**src/rtl/rv32i_dmem_ctrl.sv**
```systemverilog
// RV32I data-memory responder: drives a byte-enabled synchronous RAM, stalls the pipeline, and returns extended load data.
// Optional misaligned-access trap: define DMEM_MISALIGN_TRAP_EN.
module rv32i_dmem_ctrl #(
  parameter int unsigned RAM_AW = 10,
  parameter int unsigned RD_LAT = 1
) (
  input  logic              clk,
  input  logic              rst,
  input  logic              req_ce,
  input  logic              req_we,
  input  logic [2:0]        req_mode,
  input  logic [31:0]       req_addr,
  input  logic [31:0]       req_wdata,
  output logic              stall_o,
  output logic              rvalid_o,
  output logic [31:0]       rdata_o,
  output logic              err_o,
  output logic              ram_ce,
  output logic              ram_we,
  output logic [3:0]        ram_be,
  output logic [RAM_AW-1:0] ram_addr,
  output logic [31:0]       ram_wdata,
  input  logic [31:0]       ram_rdata
);

  localparam int unsigned CNT_W = 3;
  localparam int unsigned DW    = 32;
  localparam int unsigned BEW   = 4;

  typedef enum logic [1:0] {S_IDLE, S_ISSUE, S_WAIT, S_DONE} state_t;

  state_t             r_state;
  state_t             w_next;
  logic [CNT_W-1:0]   r_cnt;
  logic               r_we;
  logic [2:0]         r_mode;
  logic [1:0]         r_a;
  logic               r_rvalid;
  logic [DW-1:0]      r_rdata;
  logic               r_ram_ce;
  logic               r_ram_we;
  logic [BEW-1:0]     r_ram_be;
  logic [RAM_AW-1:0]  r_ram_addr;
  logic [DW-1:0]      r_ram_wdata;

  logic               w_is_byte;
  logic               w_is_half;
  logic [1:0]         w_a_eff;
  logic [BEW-1:0]     w_be;
  logic [DW-1:0]      w_wdata;
  logic               w_trap;
  logic [7:0]         w_ld_b;
  logic [15:0]        w_ld_h;
  logic [DW-1:0]      w_ld_ext;
  logic               w_unused_addr;

  // Address bits above the RAM window alias and are intentionally dropped
  assign w_unused_addr = &{1'b0, req_addr[31:RAM_AW+2]};

  // Request decode: access size, effective lane, byte enables, replicated store data
  always_comb begin
    w_is_byte = (req_mode[1:0] == 2'b00);
    w_is_half = (req_mode[1:0] == 2'b01);
    if (w_is_byte) begin
      w_a_eff = req_addr[1:0];
      w_be    = BEW'(4'b0001 << req_addr[1:0]);
      w_wdata = {4{req_wdata[7:0]}};
    end else if (w_is_half) begin
      w_a_eff = {req_addr[1], 1'b0};
      w_be    = BEW'(4'b0011 << {req_addr[1], 1'b0});
      w_wdata = {2{req_wdata[15:0]}};
    end else begin
      w_a_eff = 2'b00;
      w_be    = 4'b1111;
      w_wdata = req_wdata;
    end
  end

`ifdef DMEM_MISALIGN_TRAP_EN
  assign w_trap = (w_is_half & req_addr[0]) |
                  (~w_is_byte & ~w_is_half & (req_addr[1:0] != 2'b00));
`else
  assign w_trap = 1'b0;
`endif

  // Load lane extraction and sign/zero extension
  always_comb begin
    w_ld_b = ram_rdata[{r_a, 3'b000} +: 8];
    w_ld_h = r_a[1] ? ram_rdata[31:16] : ram_rdata[15:0];
    case (r_mode[1:0])
      2'b00:   w_ld_ext = {{24{~r_mode[2] & w_ld_b[7]}}, w_ld_b};
      2'b01:   w_ld_ext = {{16{~r_mode[2] & w_ld_h[15]}}, w_ld_h};
      default: w_ld_ext = ram_rdata;
    endcase
  end

  always_ff @(posedge clk) begin
    if (rst) r_state <= S_IDLE;
    else     r_state <= w_next;
  end

  // Next state and combinational stall
  always_comb begin
    w_next  = r_state;
    stall_o = 1'b0;
    case (r_state)
      S_IDLE: begin
        stall_o = req_ce;
        if (req_ce) w_next = w_trap ? S_DONE : S_ISSUE;
      end
      S_ISSUE: begin
        stall_o = 1'b1;
        w_next  = r_we ? S_DONE : S_WAIT;
      end
      S_WAIT: begin
        stall_o = 1'b1;
        if (r_cnt == CNT_W'(1)) w_next = S_DONE;
      end
      S_DONE:  w_next = S_IDLE;
      default: w_next = S_IDLE;
    endcase
  end

  // Request latch, RAM strobes, counter and load result
  always_ff @(posedge clk) begin
    if (rst) begin
      r_cnt       <= '0;
      r_we        <= 1'b0;
      r_mode      <= '0;
      r_a         <= '0;
      r_rvalid    <= 1'b0;
      r_rdata     <= '0;
      r_ram_ce    <= 1'b0;
      r_ram_we    <= 1'b0;
      r_ram_be    <= '0;
      r_ram_addr  <= '0;
      r_ram_wdata <= '0;
    end else begin
      r_ram_ce <= 1'b0;
      r_ram_we <= 1'b0;
      r_rvalid <= 1'b0;
      case (r_state)
        S_IDLE: begin
          if (req_ce) begin
            r_we   <= req_we;
            r_mode <= req_mode;
            r_a    <= w_a_eff;
            if (!w_trap) begin
              r_ram_ce    <= 1'b1;
              r_ram_we    <= req_we;
              r_ram_be    <= w_be;
              r_ram_addr  <= req_addr[RAM_AW+1:2];
              r_ram_wdata <= w_wdata;
            end
          end
        end
        S_ISSUE: r_cnt <= CNT_W'(RD_LAT);
        S_WAIT: begin
          if (r_cnt == CNT_W'(1)) begin
            r_rdata  <= w_ld_ext;
            r_rvalid <= 1'b1;
          end
          r_cnt <= r_cnt - CNT_W'(1);
        end
        default: ;
      endcase
    end
  end

`ifdef DMEM_MISALIGN_TRAP_EN
  logic r_err;
  always_ff @(posedge clk) begin
    if (rst) r_err <= 1'b0;
    else     r_err <= (r_state == S_IDLE) & req_ce & w_trap;
  end
  assign err_o = r_err;
`else
  assign err_o = 1'b0;
`endif

  assign rvalid_o  = r_rvalid;
  assign rdata_o   = r_rdata;
  assign ram_ce    = r_ram_ce;
  assign ram_we    = r_ram_we;
  assign ram_be    = r_ram_be;
  assign ram_addr  = r_ram_addr;
  assign ram_wdata = r_ram_wdata;

endmodule

```
**config.mk**
```make
export PLATFORM = asap7
export DESIGN_NAME = rv32i_dmem_ctrl
export DESIGN_NICKNAME = d
export VERILOG_FILES = /design/src/rtl/rv32i_dmem_ctrl.sv
export SDC_FILE = /design/constraint.sdc
export NUM_CORES = 1
export LEC_CHECK = 0
export BUFFER_PORTS_ARGS = -buffer_cell BUFx2_ASAP7_75t_R
export CAP_MARGIN = 15
export CELL_PAD_IN_SITES_DETAIL_PLACEMENT = 1
export CELL_PAD_IN_SITES_GLOBAL_PLACEMENT = 1
export CORE_MARGIN = 1
export CORE_UTILIZATION = 35
export CORNER = TC
export CTS_CLUSTER_DIAMETER = 5
export DETAILED_ROUTE_END_ITERATION = 7
export PLACE_DENSITY_LB_ADDON = 0.25
export SETUP_SLACK_MARGIN = 15.0
export SLEW_MARGIN = 20
export SYNTH_ARGS = -nofsm -noshare
export SYNTH_HDL_FRONTEND = slang
export SYNTH_SLANG_ARGS = --single-unit
```
**constraint.sdc**
```tcl
# times in ps, capacitances in fF
create_clock -name clk -period 247 [get_ports clk]
set_clock_uncertainty 15 [all_clocks]
set_input_delay 49.4 -clock clk [delete_from_list [all_inputs] [get_ports clk]]
set_output_delay 49.4 -clock clk [all_outputs]
set_load 5 [all_outputs]
```
**After elaboration in Yosys (flattened, before gate mapping)**

Cells that the tools add are included.

- Register bits after elaboration: 92
- Bits of input ports: 103
- Memory bits (writable): 0
- Bits in latches: 0
- Logic and storage cells: 57
- Output and inout port bits: 83
- Memories: 0
- ROM bits: 0

- $mul: 0
- Order comparisons: 0
- Multiplexer cells: 16
- Equal/unequal tests: 8
- Shift operators: 3
- Bitwise gates (word level): 6
- Add/sub/neg operators: 1
- Div/mod/pow operators: 0
- Reductions and logical operators: 11

Operators with widths:

| operator | number |
|---|---|
| $mux 32 | 2 |
| $pmux 32 s2 | 1 |
| $shiftx 32x6->8 | 1 |
| $mux 16 | 1 |
| $mux 2 | 4 |
| $mux 4 | 2 |
| $pmux 2 s4 | 1 |
| $eq 2x1->1 const B | 3 |
| $logic_not 2->1 | 3 |
| $pmux 3 s2 | 1 |
| $reduce_and 2->1 | 3 |
| $reduce_or 2->1 | 3 |
| $eq 2x2->1 const B | 2 |
| $ne 2x2->1 const B | 2 |
| $not 1->1 | 4 |
| $shl 1x2->4 const A | 1 |
| $shl 2x2->4 const A | 1 |
| $eq 3x1->1 const B | 1 |
| $mux 1 | 3 |
| $reduce_or 3->1 | 1 |
| $sub 3x1->3 const B | 1 |
| $and 1x1->1 | 2 |
| $pmux 1 s2 | 1 |
| $reduce_bool 2->1 | 1 |

**Logic depth before layout (Yosys ltp)**

Gate-level depths: netlist of the first run.

- Word-level depth: 3
- Gate-level depth with buffers: 7
- Depth with buffers taken out: 5

**Least setup slack after synthesis of the first run**

Ideal clock, no wire load.

- Kind: reg-to-reg
- Start: reg r_mode[1] (netlist name)
- End: reg r_mode[1]
- Data required time: 211.8 ps
- Arrival: 222.3 ps
- Path buffers: 2
- Stages on the path, launching flop included: 5
- Setup time: 20.2 ps
- Setup slack: -10.5 ps
- Clock period less this slack: 257.5 ps
- Path through: DFFHQNx1 > INVx2 > BUFx2 > BUFx2 > OA211x2

RTL lines:

| element | RTL line | RTL |
|---|---|---|
| end signal, assigned | 146 | `r_mode <= req_mode;` |
| end, declared | 36 | `logic [2:0] r_mode;` |

**Final worst setup path of the first run**

- Start: reg r_state[0]
- End: out stall_o

- Longest elaborated chain between the ends: 3
- Elaborated cells between the ends (all ways): 5
- Those cells by class: eq/ne: 2; mux: 1; reduce/logical: 2

Ends and longest elaborated chain:

| element | RTL line | RTL |
|---|---|---|
| start, declared | 32 | `state_t r_state;` |
| start signal, assigned | 99 | `else r_state <= w_next;` |
| $eq 2x2->1 / $eq 2x1->1 (equally long branches) | 106 | `case (r_state)` |
| $reduce_or 2->1 (no source line) | n/a |  |
| $pmux 1 s2 (*) | 106 |  |
| end, declared | 14 | `output logic stall_o,` |

Every way passes the cells marked *; elsewhere a longest branch is shown, timed or not.

==> run summary, run 1 <==
status: complete, but fails checks
failing checks: setup timing
WS Path Type: flop to output port
Boundary Pins: 186
pre-CTS WS: -15.4 ps
top post-synthesis cells by count: DFFHQNx1 (92), INVx1 (90), OA211x2 (57), AO21x1 (43), AND2x2 (32)
total gr overflow: 0
total leakage power: 96.7 nW
count leader, synth: DFFHQNx1
worst vdd ir: 0.00315 V
worst setup margin: -48.9 ps
core area: 185 µm²
proportion of layout cells with a drive suffix above 1: 58.1%
final instance area: 93.3 µm²
worst hold path class: input port to flop
M4 wire length: 145 µm
register bit total from synthesis: 92
DRT Wirelength: 1.88 mm
Hold Crit Depth: 3
min-delay src: ram_rdata[27]
drt first pass iters: 4
setup violators final: 83
cts bufs inserted: 9
clk sink count: 92
Total Nets Final: 855
Skew-Pair Late Insertion Delay: 65 ps
Yosys warning total: 1
max cap viols: 0
Final Hold Viols: 0
largest cells by area after synthesis: DFFHQNx1 (40%), OA211x2 (10%), AOI221x1 (7.4%), INVx1 (5.9%), AO21x1 (5.7%)
global-route usage over all layers: 8.70%
Avg Cell Area, Syn: 0.131 µm²
CTS HTree Levels: 3
ys async rst share: 0%
post-synth top area share: 40.4%
Via density: 6.66
Synth area leader: DFFHQNx1
# diodes: 0
Worst Path Max Fanout: 2
CTS tree: done
row cnt: 50
Port-buffer cells: 164
final clock period utilization by the worst path: 120%
Achievable Freq: 3.38 GHz
chip width: 15.8 µm
RR Endpoint: rdata_o[0]
largest net degree at the start of global routing: 28
slew margin rel.: 68.9%
Slew Limit Fails: 0
count of cell types in the netlist: 32
Routed WL per cell: 2.20 µm
Hold Path End: rdata_o[27]
Die Span Y: 15.8 µm
Slew @ Worst Pin: 99.6 ps
reg2reg path depth: 6
Critical Path Source Type: flop
hold slack: 4.61 ps
crit end category: output port
vias in the first global route: 5582
DR iter-0 viols: 132
cell count after synthesis: 507
Synth Flop Type: DFFHQNx1
min Tclk post-route: 296 ps
Vias: 5689
pwr/cell area: 13900 mW/mm²
GPL Wtd Cong: 0.547
Reg2Reg Setup Slack: -47 ps
Crit path arrival time: 232 ps
mapped cell area: 66.4 µm²
CTS Buffer Depth: 2
sequential area share after synthesis: 40.4%
Initial Util: 35.8%
clk slew on worst S/H paths: 27 ps
WP data required: 183 ps
first-pass GRT wire length: 2.76 mm
WL M3: 879 µm
M2 wire length: 734 µm
RSZ-0062 raised after global routing: yes
residual DRC count: 0
Synth-to-Final Area Change: 40.6%
Worst R2R Start: r_state[1]
die area: 249 µm²
placed inst area: 82.0 µm²
ANT nets after route: 0
Detail Placement HPWL: 1.36 mm
PnR Total Power: 1.29 mW
syn nets: 610
CTS root buffer: BUFx4
## cell usage in the layout (no fill, tap or decap), drive strengths merged
cell type / synthesis / routed
AO222: 4 / 4
AND3: 8 / 8
OA211: 57 / 57
OR2: 29 / 29
AOI221: 24 / 24
OR3: 3 / 3
AO32: 1 / 1
AND5: 1 / 1
AOI211: 2 / 2
XNOR2: 1 / 1
AOI21: 24 / 24
NOR2: 4 / 4
OR5: 1 / 1
TIELO: 1 / 1
INV: 93 / 93
BUF: 39 / 286
AO21: 43 / 43
AND2: 32 / 32
NAND2: 14 / 14
OAI22: 4 / 4
OA21: 16 / 16
OAI21: 2 / 2
AO221: 12 / 12
DFFHQN: 92 / 92
## worst max-delay path, stage by stage, from the launching register on
cell,delay (ps)
DFFHQNx1,69
INVx4,12
BUFx6f,18
OR3x1,28
OA21x2,20
BUFx6f,20
## kinds of logic (layout without fill, tap and decap cells)
| kind of cell | after synthesis | after routing | share of synthesized area (%) |
|---|---|---|---|
| AOI/OAI and AO/OA | 189 | 189 | 35.4 |
| xor gates and xnor gates | 1 | 1 | 0.242 |
| other | 1 | 1 | 0.0659 |
| and+or+nand+nor | 92 | 92 | 12.3 |
| DFF | 92 | 92 | 40.4 |
| buffers and inverters | 132 | 379 | 11.6 |
## flip-flops by register name, summed over array words and instances, names as in the netlist, 2 cells and up
signal and flops:
r_a 2, ram_addr 10, r_mode 3, r_cnt 3, ram_wdata 32, rdata_o 32, r_state 2, ram_be 4
## per-stage QoR
stage,instances,setup TNS [ps],utilization (%)
after detailed placement,773,-395,44.3
after CTS,831,-1960,47.9
after global routing,854,-2648,50.4
final,854,-2136,50.4
after floorplan,507,-71.2,-
after global placement,773,-278,44.3
## layout make-up
class | instances | area [µm²]
timing repair buffer | 273 | 25.2
tie | 1 | 0.0437
clock buffer | 13 | 1.79
tap | 100 | 2.92
sequential | 92 | 26.8
inverter | 93 | 4.20
multi-input combinational | 282 | 32.3
fill | 1271 | 91.9
## worst max path at each step
stage | from | slack [ps] | to
floorplan | r_state[0] | -10 | ram_wdata[24]
global placement | r_state[1] | -13 | ram_wdata[5]
detailed placement | r_state[1] | -15 | ram_wdata[5]
CTS | r_state[0] | -50 | stall_o
global route | r_state[0] | -59 | stall_o
finish | r_state[0] | -49 | stall_o
## report_power, final
part / internal, mW / switching [mW] / leakage, nW
clock network: 0.138 / 0.143 / 2.37
registers: 0.506 / 0.0201 / 20.6
logic: 0.242 / 0.245 / 73.8
## layer usage
layer | share of wire, % | GRT usage, % | vias up
M7 | 0 | 0 | -
M6 | 0 | 0 | 0
M5 | 6.5 | 3.78 | 0
M4 | 7.7 | 2.67 | 114
M3 | 47 | 17.3 | 308
M2 | 39 | 18.8 | 3035
M1 | - | - | 2232
## timing repair
action                     in CTS  in global routing
hold buffers                   17                  1
pin swaps                       7                  8
hold endpoints to repair       17                  1
gates resized for setup        38                 90
setup endpoints to repair     104                162
cloned                          3                  3
setup buffers                  25                 19
Power figures use the tool's default switching activity.
==> run 2: changes to the inputs <==
--- a/config.mk
+++ b/config.mk
@@ -12,6 +12,7 @@
 export CORE_MARGIN = 1
 export CORE_UTILIZATION = 35
 export CORNER = TC
+export CTS_BUF_LIST = BUFx4_ASAP7_75t_R BUFx8_ASAP7_75t_R BUFx16f_ASAP7_75t_R
 export CTS_CLUSTER_DIAMETER = 5
 export DETAILED_ROUTE_END_ITERATION = 7
 export PLACE_DENSITY_LB_ADDON = 0.25
==> constraint.sdc (replaced) <==
# times in ps, capacitances in fF
create_clock -name clk -period 240 [get_ports clk]
set_clock_uncertainty 15 [all_clocks]
set_input_delay 48 -clock clk [delete_from_list [all_inputs] [get_ports clk]]
set_output_delay 48 -clock clk [all_outputs]
set_load 2 [all_outputs]
==> run summary, run 2 (synthesis gave the netlist of run 1 again) <==
Slew @ Worst Pin: 103 ps (+3.15 ps)
chip width: 15.8 µm (unchanged)
Detail Placement HPWL: 1.39 mm (+2.1%)
Routed WL per cell: 2.19 µm (-0.43%)
Die Span Y: 15.8 µm (unchanged)
total gr overflow: 0 (unchanged)
largest net degree at the start of global routing: 44 (+57%)
clk sink count: 92 (unchanged)
PnR Total Power: 1.30 mW (+0.57%)
CTS tree: done
fillcell total: 1289 (+1.4%)
crit end category: output port
Final Hold Viols: 0 (unchanged)
M4 wire length: 166 µm (+14%)
WP data required: 177 ps (-6 ps)
setup violators final: 86 (+3.6%)
Initial Util: 35.8% (unchanged)
GPL Wtd Cong: 0.563 (+3.0%)
Worst path max stage delay: 68 ps (about the same)
proportion of layout cells with a drive suffix above 1: 59.5% (+1.4 points)
DR iter-0 viols: 133 (+0.76%)
worst hold path class: input port to flop
commonest non-fill, non-tap cell in the layout: BUFx3
DRT Wirelength: 1.93 mm (+2.6%)
WL M3: 940 µm (+6.9%)
Vias: 5892 (+3.6%)
pwr/cell area: 13600 mW/mm² (-2.1%)
RSZ-0062 raised after global routing: yes
cell family with most CP delay: flip-flops
min Tclk post-route: 289 ps
Total Nets Final: 878 (+2.7%)
Slew Limit Fails: 0 (unchanged)
Reg area: 26.8 µm² (unchanged)
CTS Buffer Depth: 2 (unchanged)
CTS root buffer: BUFx4
Port-buffer cells: 164 (unchanged)
most used cell, CP: BUFx6f
area of the multi-input gates: 32.6 µm² (+0.81%)
CTS HTree Levels: 3 (unchanged)
max cap viols: 0 (unchanged)
Critical Path, Cell by Cell: INVx3 > BUFx6f > OR3x1 > OA21x2 > BUFx6f
M2 wire length: 713 µm (-2.9%)
residual DRC count: 0 (unchanged)
Worst Path Max Fanout: 3 (+1)
Critical Path Source Type: flop
Synth-to-Final Area Change: 44.3%
Boundary Pins: 186 (unchanged)
total leakage power: 101 nW (+4.6%)
# diodes: 0 (unchanged)
Achievable Freq: 3.46 GHz
WS Path Type: flop to output port
CP bufs+invs: 3 (unchanged)
worst vdd ir: 0.00382 V (+21%)
worst setup margin: -48.7 ps (+0.168 ps)
global-route usage over all layers: 8.91% (+0.21 points)
pre-CTS WS: -21.6 ps (-6.21 ps)
failing checks: setup timing
drt first pass iters: 6 (+2)
cts bufs inserted: 9 (unchanged)
most frequent cells in the layout: BUFx3 (144), BUFx2 (109), DFFHQNx1 (92)
slowest CP cell: DFFHQNx1
first-pass GRT wire length: 2.81 mm (+1.7%)
clk slew on worst S/H paths: 28 ps (about the same)
core area: 185 µm² (unchanged)
Skew-Pair Late Insertion Delay: 66 ps (about the same)
placed insts: 773 (unchanged)
die area: 249 µm² (unchanged)
final clock period utilization by the worst path: 120%
vias in the first global route: 5598 (+0.29%)
status: complete, but fails checks
Crit path arrival time: 226 ps (-6 ps)
non-filler cells, final: 880 (+3.0%)
ANT nets after route: 0 (unchanged)
Via density: 6.70 (+0.51%)
slew margin rel.: 67.9% (-0.98 points)
row cnt: 50 (unchanged)
## run 2: cell types whose count changed in the layout (fill, tap and decap cells not counted), moves of 2 or more
| cell | previous run | this run |
|---|---|---|
| AND2x2 | 30 | 28 |
| AND2x4 | 2 | 4 |
| BUFx12f | 9 | 7 |
| BUFx2 | 107 | 109 |
| BUFx3 | 133 | 144 |
| BUFx4 | 10 | 12 |
| BUFx4f | 4 | 1 |
| BUFx6f | 21 | 34 |
| INVx2 | 4 | 7 |
## run 2: cell type report
cell class	instances	area share [%]
Clock buffer	13	1.61
Clock inverter	3	0.228
Inverter	93	4.40
Multi-Input combinational cell	283	34.0
Sequential cell	92	28.0
Tap cell	100	3.04
Tie cell	1	0.0457
Timing Repair Buffer	295	28.7
## run 2: worst min-delay path: stages
cell	delay (ps)
BUFx2	16
AO21x1	20
OA21x2	23
## run 2: report_power, final
group          total [mW]  switching (mW)  internal [mW]
logic               0.483           0.215          0.268
clock network       0.278           0.155          0.123
registers           0.541          0.0208          0.521
total                1.30           0.391          0.911
## run 2: path summary, 6_finish.rpt
kind,end,from,slack (ps),cells after the start
setup / recovery,stall_o,r_state[1],-49,5
hold / removal,ram_wdata[9],req_wdata[9],8,3
setup reg to reg,rdata_o[7],r_state[1],-36,6
hold reg to reg,rdata_o[31],rdata_o[31],47,1
## run 2: layer usage
layer | share of wire (%) | vias to the layer above | GRT usage, %
M1 | - | 2283 | -
M2 | 37 | 3163 | 19.4
M3 | 49 | 334 | 17.8
M4 | 8.6 | 112 | 2.40
M5 | 5.6 | 0 | 3.77
M6 | 0 | 0 | 0
M7 | 0 | - | 0
## run 2: stage by stage
step	instance area, µm²	TNS (ps)	util (%)	hold slack [ps]
final	95.8	-1745	51.7	8.00
after global routing	95.8	-2309	51.7	3.60
after CTS	90.2	-1371	48.7	0.0407
after detailed placement	82.0	-860	44.3	46.1
after global placement	82.0	-676	44.3	46.4
after floorplan	67.1	-345	-	36.2
## run 2: repair_timing
item | CTS | global route
endpoints found under the hold margin | 19 | 1
pin swaps | 10 | 11
setup buffers | 26 | 34
gates cloned | 7 | 4
hold buffers | 19 | 1
resized for setup | 46 | 99
endpoints found under the setup margin | 104 | 168
==> run 3: changes to the inputs <==
--- a/config.mk
+++ b/config.mk
@@ -5,16 +5,16 @@
 export SDC_FILE = /design/constraint.sdc
 export NUM_CORES = 1
 export LEC_CHECK = 0
-export BUFFER_PORTS_ARGS = -buffer_cell BUFx2_ASAP7_75t_R
 export CAP_MARGIN = 15
 export CELL_PAD_IN_SITES_DETAIL_PLACEMENT = 1
 export CELL_PAD_IN_SITES_GLOBAL_PLACEMENT = 1
 export CORE_MARGIN = 1
-export CORE_UTILIZATION = 35
+export CORE_UTILIZATION = 43
 export CORNER = TC
 export CTS_BUF_LIST = BUFx4_ASAP7_75t_R BUFx8_ASAP7_75t_R BUFx16f_ASAP7_75t_R
 export CTS_CLUSTER_DIAMETER = 5
 export DETAILED_ROUTE_END_ITERATION = 7
+export DONT_BUFFER_PORTS = 1
 export PLACE_DENSITY_LB_ADDON = 0.25
 export SETUP_SLACK_MARGIN = 15.0
 export SLEW_MARGIN = 20
==> run summary, run 3 (synthesis gave the netlist of run 1 again) <==
Port-buffer cells: 0 (-100%)
Sw Share: 29.7% (-0.31 points)
final core occ: 55.9% (+4.1 points)
Total Nets Final: 743 (-15%)
Crit path arrival time: 326 ps (+101 ps)
Routed WL per cell: 2.58 µm (+18%)
Achievable Freq: 3.57 GHz (+3.1%)
sequential share of power: 42.8% (+1.2 points)
GPL Wtd Cong: 0.577 (+2.4%)
Logic pwr share: 31.0% (-6.1 points)
Clk pwr share: 26.2% (+4.9 points)
min Tclk post-route: 280 ps (-8.55 ps)
failing checks: setup timing
CTS Buffer Depth: 2 (unchanged)
# diodes: 0 (unchanged)
placed insts: 597 (-23%)
Slew Limit Fails: 0 (unchanged)
pre-CTS WS: -20.7 ps (+0.960 ps)
row cnt: 45 (-10%)
cell family with most CP delay: compound AO/OA/AOI/OAI gates
Synth-to-Final Area Change: 26.5%
total gr overflow: 0 (unchanged)
WL M3: 874 µm (-7.0%)
Vias: 5372 (-8.8%)
die area: 208 µm² (-16%)
RSZ-0062 raised after global routing: yes
worst setup margin: -40.2 ps (+8.55 ps)
Worst Path Max Fanout: 6 (+3)
Reg area: 26.8 µm² (unchanged)
CTS HTree Levels: 3 (unchanged)
M2 wire length: 667 µm (-6.5%)
CTS root buffer: BUFx4
setup violators final: 84 (-2.3%)
CTS tree: done
total leakage power: 79.3 nW (-22%)
DR iter-0 viols: 131 (-1.5%)
fillcell total: 1039 (-19%)
slowest CP cell: DFFHQNx1
chip width: 14.4 µm (-8.5%)
largest net degree at the start of global routing: 28 (-36%)
commonest non-fill, non-tap cell in the layout: BUFx2
Critical Path, Cell by Cell: BUFx3 > OR5x2 > AO21x1 > AO221x1 > OA211x2
DRT Wirelength: 1.90 mm (-1.7%)
area of the multi-input gates: 32.5 µm² (-0.13%)
Die Span Y: 14.4 µm (-8.5%)
cts bufs inserted: 9 (unchanged)
first-pass GRT wire length: 2.79 mm (-0.64%)
worst hold path class: input port to flop
Net Switching: 0.377 mW (-3.5%)
ANT nets after route: 0 (unchanged)
drt first pass iters: 4 (-2)
residual DRC count: 0 (unchanged)
Final Hold Viols: 0 (unchanged)
status: complete, but fails checks
M4 wire length: 205 µm (+23%)
crit end category: flop
Int Power: 0.892 mW (-2.1%)
non-filler cells, final: 735 (-16%)
final clock period utilization by the worst path: 117% (-3.6 points)
Detail Placement HPWL: 1.23 mm (-11%)
worst vdd ir: 0.00413 V (+8.2%)
PnR Total Power: 1.27 mW (-2.5%)
slew margin rel.: 52.2% (-16 points)
Initial Util: 44.2% (+8.3 points)
vias in the first global route: 5107 (-8.8%)
Slew @ Worst Pin: 153 ps (+50.3 ps)
WS Path Type: flop to flop
core area: 150 µm² (-19%)
global-route usage over all layers: 10.7% (+1.8 points)
Via density: 7.31 (+9.2%)
proportion of layout cells with a drive suffix above 1: 50.7% (-8.8 points)
clk slew on worst S/H paths: 29 ps (about the same)
hold slack: 3.21 ps (-4.78 ps)
most frequent cells in the layout: BUFx2 (99), DFFHQNx1 (92), INVx1 (89)
clk sink count: 92 (unchanged)
Boundary Pins: 186 (unchanged)
max cap viols: 0 (unchanged)
CP bufs+invs: 1 (-2)
pwr/cell area: 15100 mW/mm² (+11%)
Skew-Pair Late Insertion Delay: 66 ps (about the same)
Worst path max stage delay: 67 ps (about the same)
Critical Path Source Type: flop
WP data required: 286 ps (+109 ps)
==> run 3: cell types whose count changed in the layout (fill, tap and decap cells not counted), moves of 2 or more <==
| cell | change |
|---|---|
| BUFx16f | +2 |
| BUFx2 | -10 |
| BUFx3 | -118 |
| BUFx4 | -3 |
| BUFx6f | -8 |
| INVx1 | +3 |
| INVx2 | -4 |
| INVx3 | +2 |
==> run 3: final cells by class <==
cell class	instances	area share, %
clock buffer	13	2.45
clock inverter	3	0.243
inverter	93	4.97
multi-input combinational	283	38.7
sequential	92	32.0
tap	90	3.13
tie	1	0.0521
timing repair buffer	160	18.5
==> run 3: power by group through the flow <==
stage / clock network, mW / logic (mW) / registers [mW]
finish: 0.333 / 0.393 / 0.543
global route: 0.347 / 0.409 / 0.546
CTS: 0.334 / 0.369 / 0.543
detailed placement: 0 / 0.309 / 0.562
global placement: 0 / 0.306 / 0.562
floorplan: 0 / 0.275 / 0.559
==> run 3: timing repair <==
action	in CTS	in global routing
pin swaps	7	15
resized for setup	48	18
hold buffers	76	22
setup endpoints to repair	87	91
setup buffers	8	6
hold endpoints to repair	60	24
cloned	8	3
==> run 3: path summary, 6_finish.rpt <==
check	startpoint	depth (start not counted)	slack, ps	to
worst min register to register	rdata_o[27]	1	46	rdata_o[27]
worst max-delay path	r_state[1]	5	-40	rdata_o[2]
worst min-delay path	req_wdata[12]	2	3	ram_wdata[28]
worst max register to register	r_state[1]	5	-40	rdata_o[2]
==> run 3: per-stage QoR <==
step / setup TNS (ps) / instance area (µm²)
2_1_floorplan: -345 / 67.1
3_3_place_gp: -737 / 69.5
3_5_place_dp: -922 / 69.5
4_1_cts: -1187 / 81.1
5_1_grt: -2131 / 84.0
6_report: -1658 / 84.0
==> run 3: routing by layer <==
metal | vias up | part of all wire [%] | GRT usage (%)
M7 | - | 0 | 0
M6 | 0 | 0 | 0
M5 | 0 | 7.9 | 5.41
M4 | 129 | 11 | 4.26
M3 | 387 | 46 | 20.5
M2 | 2843 | 35 | 22.4
M1 | 2013 | - | -
